### config.mk
export PLATFORM = asap7
export DESIGN_NAME = ahb_slave_bridge
export DESIGN_NICKNAME = d
export VERILOG_FILES = /design/src/rtl/ahb_pkg.sv /design/src/rtl/ahb_strb_gen.sv /design/src/rtl/ahb_slave_bridge.sv
export SDC_FILE = /design/constraint.sdc
export NUM_CORES = 1
export LEC_CHECK = 0
export ABC_CLOCK_PERIOD_IN_PS = 230
export BUFFER_PORTS_ARGS = -buffer_cell BUFx2_ASAP7_75t_R
export CAP_MARGIN = 20
export CORE_MARGIN = 2.5
export CORE_UTILIZATION = 40
export CORNER = BC
export DETAILED_ROUTE_END_ITERATION = 8
export PLACE_DENSITY_LB_ADDON = 0.05
export SETUP_SLACK_MARGIN = 15.0
export SLEW_MARGIN = 40
export SYNTH_ARGS = -nofsm -noshare
export SYNTH_HDL_FRONTEND = slang
export SYNTH_HIERARCHICAL = 1
export SYNTH_MINIMUM_KEEP_SIZE = 0
export SYNTH_SLANG_ARGS = --single-unit
### constraint.sdc
# times in ps, capacitances in fF
create_clock -name hclk -period 230 [get_ports hclk]
set_clock_uncertainty 10 [all_clocks]
set_input_delay 11.5 -clock hclk [delete_from_list [all_inputs] [get_ports hclk]]
set_output_delay 11.5 -clock hclk [all_outputs]
set_load 1 [all_outputs]
### src/rtl/ahb_pkg.sv
// Shared AHB-Lite encodings and bridge state types.
// Used by both the slave-side and master-side bridges.
package ahb_pkg;

  typedef enum logic [1:0] {
    HTRANS_IDLE   = 2'b00,
    HTRANS_BUSY   = 2'b01,
    HTRANS_NONSEQ = 2'b10,
    HTRANS_SEQ    = 2'b11
  } htrans_t;

  localparam logic [2:0] HSIZE_BYTE  = 3'd0;
  localparam logic [2:0] HSIZE_HALF  = 3'd1;
  localparam logic [2:0] HSIZE_WORD  = 3'd2;
  localparam logic [2:0] HSIZE_DWORD = 3'd3;

  typedef enum logic [1:0] {
    ST_IDLE,
    ST_ACCESS,
    ST_ERR1,
    ST_ERR2
  } bridge_state_t;

  localparam logic HRESP_OKAY  = 1'b0;
  localparam logic HRESP_ERROR = 1'b1;

  function automatic int size_bytes(input logic [2:0] hsize);
    return 1 << hsize;
  endfunction

endpackage

### src/rtl/ahb_strb_gen.sv
// Byte-lane strobe generator: marks the 2^hsize lanes starting at addr_lsb.
// Reads always produce an all-zero strobe.
module ahb_strb_gen
  import ahb_pkg::*;
#(
  parameter  int DATA_WIDTH = 32,
  localparam int LANES      = DATA_WIDTH / 8,
  localparam int LSB_W      = $clog2(LANES)
) (
  input  logic [2:0]       hsize,
  input  logic [LSB_W-1:0] addr_lsb,
  input  logic             write,
  output logic [LANES-1:0] strb
);

  always_comb begin
    strb = '0;
    for (int i = 0; i < LANES; i++) begin
      if (write && (i >= int'(addr_lsb)) && (i < int'(addr_lsb) + size_bytes(hsize))) begin
        strb[i] = 1'b1;
      end
    end
  end

endmodule

### src/rtl/ahb_slave_bridge.sv
// AHB-Lite slave front end: turns address/data-phase transfers into a single
// ready-handshaked request and maps its completion back onto HREADYOUT/HRESP.
module ahb_slave_bridge
  import ahb_pkg::*;
#(
  parameter int AHB_ADDR_WIDTH = 32,
  parameter int AHB_DATA_WIDTH = 32,
  parameter int TIMEOUT        = 16
) (
  input  logic                        hclk,
  input  logic                        hresetn,
  input  logic                        hsel,
  input  logic [AHB_ADDR_WIDTH-1:0]   haddr,
  input  logic [1:0]                  htrans,
  input  logic                        hwrite,
  input  logic [2:0]                  hsize,
  input  logic [3:0]                  hprot,
  input  logic [AHB_DATA_WIDTH-1:0]   hwdata,
  input  logic                        hready,
  output logic [AHB_DATA_WIDTH-1:0]   hrdata,
  output logic                        slave_ready,
  output logic                        slave_error,
  output logic                        sel,
  output logic [AHB_ADDR_WIDTH-1:0]   addr,
  output logic                        write,
  output logic [AHB_DATA_WIDTH-1:0]   wdata,
  output logic [AHB_DATA_WIDTH/8-1:0] strb,
  output logic [3:0]                  prot,
  input  logic                        ready,
  input  logic [AHB_DATA_WIDTH-1:0]   rdata,
  input  logic                        other_error
);

  localparam int         LANES    = AHB_DATA_WIDTH / 8;
  localparam int         LSB_W    = $clog2(LANES);
  localparam logic [2:0] MAX_SIZE = 3'(LSB_W);
  localparam int         CNT_W    = (TIMEOUT > 1) ? $clog2(TIMEOUT) : 1;

  bridge_state_t    state, next_state;
  logic [CNT_W-1:0] wait_cnt;
  logic [2:0]       size_q;
  logic [LSB_W-1:0] align_mask;
  logic             accept, illegal, done_ok, timed_out, take;

  // A new address phase is only taken when the previous data phase is ending.
  always_comb begin
    accept     = hsel && hready && ((htrans == HTRANS_NONSEQ) || (htrans == HTRANS_SEQ));
    align_mask = LSB_W'((32'd1 << hsize) - 32'd1);
    illegal    = (hsize > MAX_SIZE) || ((haddr[LSB_W-1:0] & align_mask) != '0);
    done_ok    = (state == ST_ACCESS) && ready && !other_error;
    timed_out  = (TIMEOUT != 0) && (wait_cnt == CNT_W'(TIMEOUT - 1));
    take       = accept && ((state == ST_IDLE) || (state == ST_ERR2) || done_ok);
  end

  always_ff @(posedge hclk) begin
    if (!hresetn) begin
      state    <= ST_IDLE;
      wait_cnt <= '0;
      addr     <= '0;
      write    <= 1'b0;
      size_q   <= '0;
      prot     <= '0;
    end else begin
      state <= next_state;
      if ((state == ST_ACCESS) && (next_state == ST_ACCESS) && !ready) begin
        wait_cnt <= wait_cnt + 1'b1;
      end else begin
        wait_cnt <= '0;
      end
      if (take) begin
        addr   <= haddr;
        write  <= hwrite;
        size_q <= hsize;
        prot   <= hprot;
      end
    end
  end

  always_comb begin
    next_state = state;
    case (state)
      ST_IDLE: begin
        if (take) next_state = illegal ? ST_ERR1 : ST_ACCESS;
      end
      ST_ACCESS: begin
        if (ready) begin
          if (other_error)  next_state = ST_ERR1;
          else if (take)    next_state = illegal ? ST_ERR1 : ST_ACCESS;
          else              next_state = ST_IDLE;
        end else if (timed_out) begin
          next_state = ST_ERR1;
        end
      end
      ST_ERR1: next_state = ST_ERR2;
      ST_ERR2: begin
        if (take) next_state = illegal ? ST_ERR1 : ST_ACCESS;
        else      next_state = ST_IDLE;
      end
      default: next_state = ST_IDLE;
    endcase
  end

  // ERR1/ERR2 form the standard two-cycle AHB error response.
  always_comb begin
    sel         = 1'b0;
    slave_ready = 1'b1;
    slave_error = HRESP_OKAY;
    hrdata      = '0;
    case (state)
      ST_ACCESS: begin
        sel         = 1'b1;
        slave_ready = ready && !other_error;
        if (ready && !write) hrdata = rdata;
      end
      ST_ERR1: begin
        slave_ready = 1'b0;
        slave_error = HRESP_ERROR;
      end
      ST_ERR2: slave_error = HRESP_ERROR;
      default: ;
    endcase
  end

  assign wdata = hwdata;

  ahb_strb_gen #(.DATA_WIDTH(AHB_DATA_WIDTH)) u_strb_gen (
    .hsize    (size_q),
    .addr_lsb (addr[LSB_W-1:0]),
    .write    (write),
    .strb     (strb)
  );

endmodule

==> results of run 1 <==
==> critical path: cells and delay by family, from the launching register on <==
family	cells	cell delay (ps)
buffers and inverters	3	44
DFF	1	45
and+or+nand+nor	3	55
==> what timing repair did <==
action                                  in CTS  in global routing
gates resized for setup                      2                  3
setup buffers                                1                  2
hold endpoints to repair                    46                  0
endpoints found under the setup margin      33                 33
hold buffers                                44                  0
==> flip-flops by register name, summed over array words and instances, names as in the netlist <==
signal    cells
size_q        3
state         2
write         1
prot          4
wait_cnt      4
addr         32
==> stage by stage <==
stage                     setup slack [ps]  cells  hold slack [ps]  cell area, um^2  utilization (%)
after floorplan                      53.79    295            3.612            35.28                -
after global routing                 14.45    524            2.685            48.93            57.06
after global placement               37.79    469            13.02            44.76            52.19
after detailed placement             37.16    469            13.02            44.76            52.19
final                                21.25    524            4.456            48.93            57.06
after CTS                            15.69    522            2.890            48.70            56.78
==> path summary, 6_finish.rpt <==
path / start / endpoint / slack (ps) / cells after the start
min reg2reg: wait_cnt[3] / wait_cnt[3] / 31 / 1
min: htrans[1] / state[1] / 4 / 4
max reg2reg: state[0] / addr[24] / 41 / 5
max: state[0] / hrdata[13] / 21 / 6
==> report_power, final <==
group	switching [W]	total [W]	internal [W]
Combinational	0.0000761	0.000173	0.0000974
Clock	0.0000974	0.000141	0.0000431
Sequential	0.00000569	0.000331	0.000325
==> logic make-up after synthesis <==
kind of cell | share of synthesized area, %
xor+xnor | 0.4545
buf+inv | 18.72
compound gates | 17.11
simple gates | 25.70
flops | 38.02
==> synth_stat cells <==
library cell / count
DFFHQNx1: 46
OR4x1: 41
BUFx2: 48
AOI211x1: 1
OR4x2: 2
INVx1: 47
AO21x1: 2
OR2x2: 2
OA211x2: 43
AND4x2: 1
NAND3x1: 1
NOR2x1: 1
AOI21x1: 1
AND2x2: 33
BUFx3: 3
INVx2: 1
OA21x2: 2
AND2x4: 1
OR3x1: 2
AND3x1: 4
AND4x1: 2
OAI21x1: 1
AND3x2: 1
BUFx6f: 5
XOR2x2: 1
AO211x2: 1
NAND2x1: 1
NOR3x1: 1
==> per-layer routing <==
layer  vias up  GRT usage (%)  share of wire (%)  wire length, um
M2        1619          13.28                 36              432
M7           -              0                  0                0
M3         242          10.22                 36              434
M1        1297              -                  -                -
M4         105          5.825                 18              217
M6           0         0.2025               0.17                2
M5          18          4.076                9.6              115
==> cell type report <==
type,count,area [um^2]
fill,494,36.83
timing repair buffer,209,15.57
multi-input combinational,145,15.27
sequential,46,13.41
inverter,48,2.114
tap,68,1.983
clock buffer,7,0.5103
clock inverter,1,0.07290
==> results.ini, run 1 <==
[global_route]
grt_pass1_wl_um = 1773
grt_pass1_vias = 3060
grt_remaining_overflow = 0
track_usage_pct = 6.675
grt_max_degree = 46

[critical_path]
crit_top_cell = AND2x2
path_class = reg -> out
cp.arrival_ps = 187
worstSetupStartpointType = register
worstPathCellList = INVx2 > AND2x2 > AND3x1 > BUFx6f > AND2x2 > BUFx2
slowest_stage = DFFHQNx1
slowest_delay_ps = 45
critPathMaxFanout = 32
cp-end-kind = output port
worst-endpoint-required_ps = 209

[pwr]
finalPower_w = 0.0006446
vdd_drop_max_mv = 3.237
power.density_nw_per_um2 = 13170
leakage_nw = 32.28

[logic_synthesis]
synth.area.top_cells = DFFHQNx1 38%, OA211x2 14%, OR4x1 12%
synthDistinctLibCells = 28
synth_seq_cells = 46
synth_nets = 407
ys_seq_area_share_pct = 38.02
ys_warn_count = 33
avgSynthCellArea_um2 = 0.1196
netlist_instances = 295
yosys.area.top_type = DFFHQNx1
synth_top_area_share_pct = 38.02
syn_area_um2 = 35.28

[cells_and_area]
final_cell_mix = 205 x BUFx2, 47 x INVx1, 46 x DFFHQNx1, 43 x OA211x2, 41 x OR4x1
final_common_cell = BUFx2
layout.nets = 567
num_antenna_cells = 0
syn_to_final_growth_pct = 38.68
drive_above_1_share_pct = 66.89

[timing]
post-route-period-util_pct = 90.76
setup_viol = 0
setup_tns_ps = 0
rsz0062_at_grt = yes
tightest_slew_ps = 112.8
relSlewSlack_pct = 64.74
finalHoldViolations = 0
fin_crit_ps = 208.7
max_freq_mhz = 4791
maxSlewViolCount = 0

[detailed_routing]
vias = 3281
ant_nets = 0
dr.pass1.iters = 4
drc = 0
route.final.wire_length_um = 1201
routedWlPerCell_um = 2.292
drtIter0Drc = 118
viasPerCell = 6.261

[place]
dp_hpwl_um = 937.1
place_congestion = 0.5220
io_buffers = 154

[floorplan]
start_util_pct = 41.14
fp.dieArea_um2 = 207.1
core_um2 = 85.76
die_w_um = 14.39
num_rows = 34
io_pins = 220
die_y_um = 14.39

[job]
drv_cap = 0

[clock_tree]
clockRootBuffer = BUFx2
clock_latency_ps = 40
cts_made_buffers = 5
cts_tree = built
clockBufferDepth = 2
clk_transition_reported_paths_ps = 28
cts.sinks = 46
htreeDepth = 2

[min_path]
min_path_type = in -> reg

[status]
status = finished clean

Power figures use the tool's default switching activity.
==> run 2: changes to the inputs <==
--- a/config.mk
+++ b/config.mk
@@ -11,6 +11,7 @@
 export CORE_MARGIN = 2.5
 export CORE_UTILIZATION = 40
 export CORNER = BC
+export CTS_BUF_LIST = BUFx4_ASAP7_75t_R BUFx8_ASAP7_75t_R
 export DETAILED_ROUTE_END_ITERATION = 8
 export PLACE_DENSITY_LB_ADDON = 0.05
 export SETUP_SLACK_MARGIN = 15.0
==> results.ini, run 2 (same netlist as run 1, synthesis figures left out) <==
[cells_and_area]
syn_to_final_growth_pct = 38.76  ; about the same
drive_above_1_share_pct = 66.74  ; -0.15 points
num_antenna_cells = 0  ; unchanged
largest_reg_flops = 32  ; unchanged
final_cell_mix = 198 x BUFx2, 47 x INVx1, 46 x DFFHQNx1, 43 x OA211x2, 41 x OR4x1
postLayoutCellArea_um2 = 48.96  ; about the same
regMostFlops = addr
reg_top3 = addr: 32 flops, prot: 4 flops, wait_cnt: 4 flops
final_common_cell = BUFx2
layout.nets = 565  ; -0.35%

[timing]
post-route-period-util_pct = 91.20  ; +0.44 points
relSlewSlack_pct = 65.91  ; +1.2 points
fin_ws_ps = 20.24  ; -1.011 ps
hold_ws_ps = 2.983  ; -1.472 ps
tightest_slew_ps = 109.1  ; -3.745 ps
setup_tns_ps = 0  ; unchanged
finalHoldViolations = 0  ; unchanged
fin_crit_ps = 209.8  ; +1.011 ps
max_freq_mhz = 4767  ; -0.48%
rsz0062_at_grt = yes
maxSlewViolCount = 0  ; unchanged
setup_viol = 0  ; unchanged

[floorplan]
die_y_um = 14.39  ; unchanged
fp.dieArea_um2 = 207.1  ; unchanged
die_w_um = 14.39  ; unchanged
num_rows = 34  ; unchanged
io_pins = 220  ; unchanged
start_util_pct = 41.14  ; unchanged
core_um2 = 85.76  ; unchanged

[detailed_routing]
vias = 3254  ; -0.82%
dr.pass1.iters = 4  ; unchanged
drtIter0Drc = 111  ; -5.9%
ant_nets = 0  ; unchanged
drc = 0  ; unchanged
routedWlPerCell_um = 2.289  ; -0.12%
viasPerCell = 6.234  ; -0.44%
route.final.wire_length_um = 1195  ; -0.50%

[critical_path]
slowest_delay_ps = 44  ; about the same
critPathTopFamily = buffers and inverters
worstPathCellList = INVx2 > OA211x2 > BUFx6f > OR2x2 > INVx1 > BUFx2
worstSetupStartpointType = register
cp-end-kind = output port
cp-startpoint = state[0]
reg2reg_from = state[0]
worst-endpoint-required_ps = 209  ; about the same
slowest_stage = DFFHQNx1
cp.arrival_ps = 188  ; about the same
critPathBufInv = 4  ; +1
critPathMaxFanout = 17  ; -47%
path_class = reg -> out

[clock_tree]
clock_latency_ps = 42  ; +2 ps
clockBufferDepth = 2  ; unchanged
cts_tree = built
clk_transition_reported_paths_ps = 18  ; -10 ps
clockRootBuffer = BUFx4
htreeDepth = 2  ; unchanged
cts.sinks = 46  ; unchanged
cts_made_buffers = 5  ; unchanged

[pwr]
finalPower_w = 0.0006756  ; +4.8%
power.density_nw_per_um2 = 13800  ; +4.7%
leakage_nw = 32.32  ; +0.12%
vdd_drop_max_mv = 3.638  ; +12%

[min_path]
holdCritStartpoint = htrans[1]
min_path_type = in -> reg

[job]
drv_cap = 0  ; unchanged

[global_route]
grt_remaining_overflow = 0  ; unchanged
grt_pass1_vias = 3060  ; unchanged
grt_max_degree = 46  ; unchanged
track_usage_pct = 6.662  ; -0.013 points
grt_pass1_wl_um = 1771  ; -0.11%

[place]
io_buffers = 154  ; unchanged
dp_hpwl_um = 937.1  ; unchanged
place_congestion = 0.5220  ; unchanged
dpl_cell_area_um2 = 44.76  ; unchanged
pre_cts_ws_ps = 37.16  ; unchanged

[status]
status = finished clean

-- run 2: path summary, 6_finish.rpt --
kind	end	slack, ps	cells past startpoint
min	state[1]	3	4
min reg2reg	wait_cnt[3]	30	1
max reg2reg	addr[24]	43	5
max	slave_ready	20	6
-- run 2: metrics by stage --
stage	instances	utilization, %
finish	522	57.09
global route	522	57.09
CTS	522	57.02
detailed placement	469	52.19
global placement	469	52.19
floorplan	295	-
-- run 2: per-layer routing --
| layer | wire length, um | up-vias | GRT usage, % | share of wire (%) |
|---|---|---|---|---|
| M4 | 219 | 102 | 5.806 | 18 |
| M5 | 116 | 18 | 3.961 | 9.7 |
| M6 | 2 | 0 | 0.2025 | 0.17 |
| M7 | 0 | - | 0 | 0 |
| M1 | - | 1293 | - | - |
| M3 | 427 | 241 | 10.19 | 36 |
| M2 | 429 | 1600 | 13.36 | 36 |
-- run 2: repair_timing --
item                                    in CTS  in global routing
hold buffers                                44                  0
setup buffers                                1                  0
endpoints found under the setup margin      33                 33
resized for setup                            3                  2
hold endpoints to repair                    46                  0
-- run 2: tightest hold or removal path: cells and delay by family --
kind	cells	cell delay, ps
simple gates	1	11
compound gates	1	21
buf+inv	2	24
-- run 2: power breakdown --
part	internal (W)	leakage, nW	switching, W	total (W)
Combinational	0.0000964	24.2	0.0000759	0.000172
Clock	0.0000752	0.582	0.0000974	0.000173
Sequential	0.000325	7.53	0.00000568	0.000331
-- run 2: final cells by class --
| class | count | area [um^2] |
|---|---|---|
| Timing Repair Buffer | 207 | 15.40 |
| Clock inverter | 1 | 0.07290 |
| Tap cell | 68 | 1.983 |
| Multi-Input combinational cell | 145 | 15.27 |
| Inverter | 48 | 2.114 |
| Sequential cell | 46 | 13.41 |
| Fill cell | 495 | 36.80 |
| Clock buffer | 7 | 0.7144 |
==> run 3: changes to the inputs <==
--- a/config.mk
+++ b/config.mk
@@ -5,7 +5,7 @@
 export SDC_FILE = /design/constraint.sdc
 export NUM_CORES = 1
 export LEC_CHECK = 0
-export ABC_CLOCK_PERIOD_IN_PS = 230
+export ABC_CLOCK_PERIOD_IN_PS = 210
 export BUFFER_PORTS_ARGS = -buffer_cell BUFx2_ASAP7_75t_R
 export CAP_MARGIN = 20
 export CORE_MARGIN = 2.5
==> constraint.sdc (replaced) <==
# times in ps, capacitances in fF
create_clock -name hclk -period 210 [get_ports hclk]
set_clock_uncertainty 10 [all_clocks]
set_input_delay 10.5 -clock hclk [delete_from_list [all_inputs] [get_ports hclk]]
set_output_delay 10.5 -clock hclk [all_outputs]
set_load 1 [all_outputs]
==> results.ini, run 3 (same netlist as run 1, synthesis figures left out) <==
[critical_path]
slowest_delay_ps = 43  ; about the same
path_class = reg -> out
cp-startpoint = state[0]
cp.arrival_ps = 179  ; -9 ps
critPathMaxFanout = 8  ; -9
reg2reg_depth = 6  ; +1
reg2reg_slack_ps = 20  ; -23 ps
reg2reg_from = state[0]
r2r_end = addr[17]
worstSetupStartpointType = register
worstPathCellList = INVx2 > AND2x4 > AND3x4 > BUFx6f > AND2x2 > BUFx3
crit_path_end = hrdata[0]
worst-endpoint-required_ps = 190  ; -19 ps
cp-end-kind = output port
slowest_stage = DFFHQNx1

[clock_tree]
htreeDepth = 2  ; unchanged
cts_made_buffers = 5  ; unchanged
clock_latency_ps = 42  ; about the same
cts.sinks = 46  ; unchanged
clockBufferDepth = 2  ; unchanged
clk_transition_reported_paths_ps = 19  ; about the same
cts_tree = built
clockRootBuffer = BUFx4

[timing]
setup_tns_ps = 0  ; unchanged
fin_ws_ps = 10.44  ; -9.805 ps
tightest_slew_ps = 104.4  ; -4.716 ps
rsz0062_at_grt = yes
finalHoldViolations = 0  ; unchanged
post-route-period-util_pct = 95.03
maxSlewViolCount = 0  ; unchanged
fin_crit_ps = 199.6
relSlewSlack_pct = 67.38  ; +1.5 points
setup_viol = 0  ; unchanged
max_freq_mhz = 5011

[floorplan]
die_y_um = 14.39  ; unchanged
io_pins = 220  ; unchanged
num_rows = 34  ; unchanged
start_util_pct = 41.14  ; unchanged
fp.dieArea_um2 = 207.1  ; unchanged
core_um2 = 85.76  ; unchanged
die_w_um = 14.39  ; unchanged

[job]
drv_cap = 0  ; unchanged

[cells_and_area]
regMostFlops = addr
final_common_cell = BUFx2
post-route-util_pct = 59.98  ; +2.9 points
largest_reg_flops = 32  ; unchanged
layout.nets = 571  ; +1.1%
num_antenna_cells = 0  ; unchanged
layoutNonFillerInstCount = 528  ; +1.1%
drive_above_1_share_pct = 67.61  ; +0.87 points
reg_top3 = addr: 32 flops, prot: 4 flops, wait_cnt: 4 flops
syn_to_final_growth_pct = 45.78
final_cell_mix = 164 x BUFx2, 47 x INVx1, 46 x DFFHQNx1, 43 x OA211x2, 41 x OR4x1

[detailed_routing]
dr.pass1.iters = 4  ; unchanged
vias = 3321  ; +2.1%
drc = 0  ; unchanged
route.final.wire_length_um = 1249  ; +4.5%
routedWlPerCell_um = 2.366  ; +3.3%
ant_nets = 0  ; unchanged
drtIter0Drc = 132  ; +19%
viasPerCell = 6.290  ; +0.90%

[place]
place_congestion = 0.5301  ; +1.6%
io_buffers = 154  ; unchanged
pre_cts_ws_ps = 21.28  ; -15.88 ps
dp_hpwl_um = 928.4  ; -0.93%
placed_cells = 469  ; unchanged

[global_route]
track_usage_pct = 6.990  ; +0.33 points
grt_remaining_overflow = 0  ; unchanged
grt_pass1_vias = 3167  ; +3.5%
grt_pass1_wl_um = 1858  ; +4.9%
grt_max_degree = 46  ; unchanged

[status]
status = finished clean

[pwr]
leakage_nw = 35.95  ; +11%
vdd_drop_max_mv = 3.870  ; +6.4%
power.density_nw_per_um2 = 15130  ; +9.7%

[min_path]
min_path_type = in -> reg

-- run 3: report_power, final --
group / switching (W) / total [W] / internal [W]
combinational: 0.0000885 / 0.000207 / 0.000119
clock: 0.000114 / 0.000209 / 0.0000946
sequential: 0.00000648 / 0.000362 / 0.000356
total: 0.000209 / 0.000778 / 0.000569
-- run 3: stage by stage --
step / power (W) / area (um^2) / hold slack (ps)
final: 0.0007784 / 51.44 / 2.050
after global routing: 0.0008007 / 51.44 / 1.536
after CTS: 0.0007805 / 51.13 / 1.046
after detailed placement: 0.0005463 / 44.88 / 11.02
after global placement: 0.0005461 / 44.88 / 11.02
after floorplan: 0.0004935 / 35.28 / 2.612
-- run 3: worst min path at each step --
stage               start   endpoint  slack, ps  depth (start not counted)
2_1_floorplan     hresetn   state[0]          3                          2
3_3_place_gp   hwdata[11]  wdata[11]         11                          0
3_5_place_dp   hwdata[11]  wdata[11]         11                          0
4_1_cts          hsize[2]   state[0]          1                          5
5_1_grt         htrans[1]   state[1]          2                          4
6_report         hsize[2]   state[0]          2                          5
-- run 3: layer usage --
metal | track usage (%) | wire, um
M7 | 0 | 0
M6 | 0.2025 | 2
M5 | 3.578 | 102
M4 | 5.374 | 204
M3 | 11.69 | 487
M2 | 14.01 | 452
-- run 3: critical path: cells and delay by family (launching register included) --
kind	cells	cell delay, ps
buf+inv	3	38
flops	1	43
simple gates	3	54
-- run 3: layout make-up --
class                   count  area (um^2)
repair buffers            213        17.22
well taps                  68        1.983
clock buffers               7       0.7873
flip-flops and latches     46        13.41
fillers                   470        34.32
clock inverters             1       0.1166
inverters                  48        2.114
multi-input cells         145        15.80
-- run 3: what timing repair did --
action	in CTS	in global routing
setup endpoints to repair	33	50
hold buffers	43	0
gates resized for setup	56	7
setup buffers	3	0
cloned	5	0
hold endpoints to repair	46	0
pin swaps	4	2
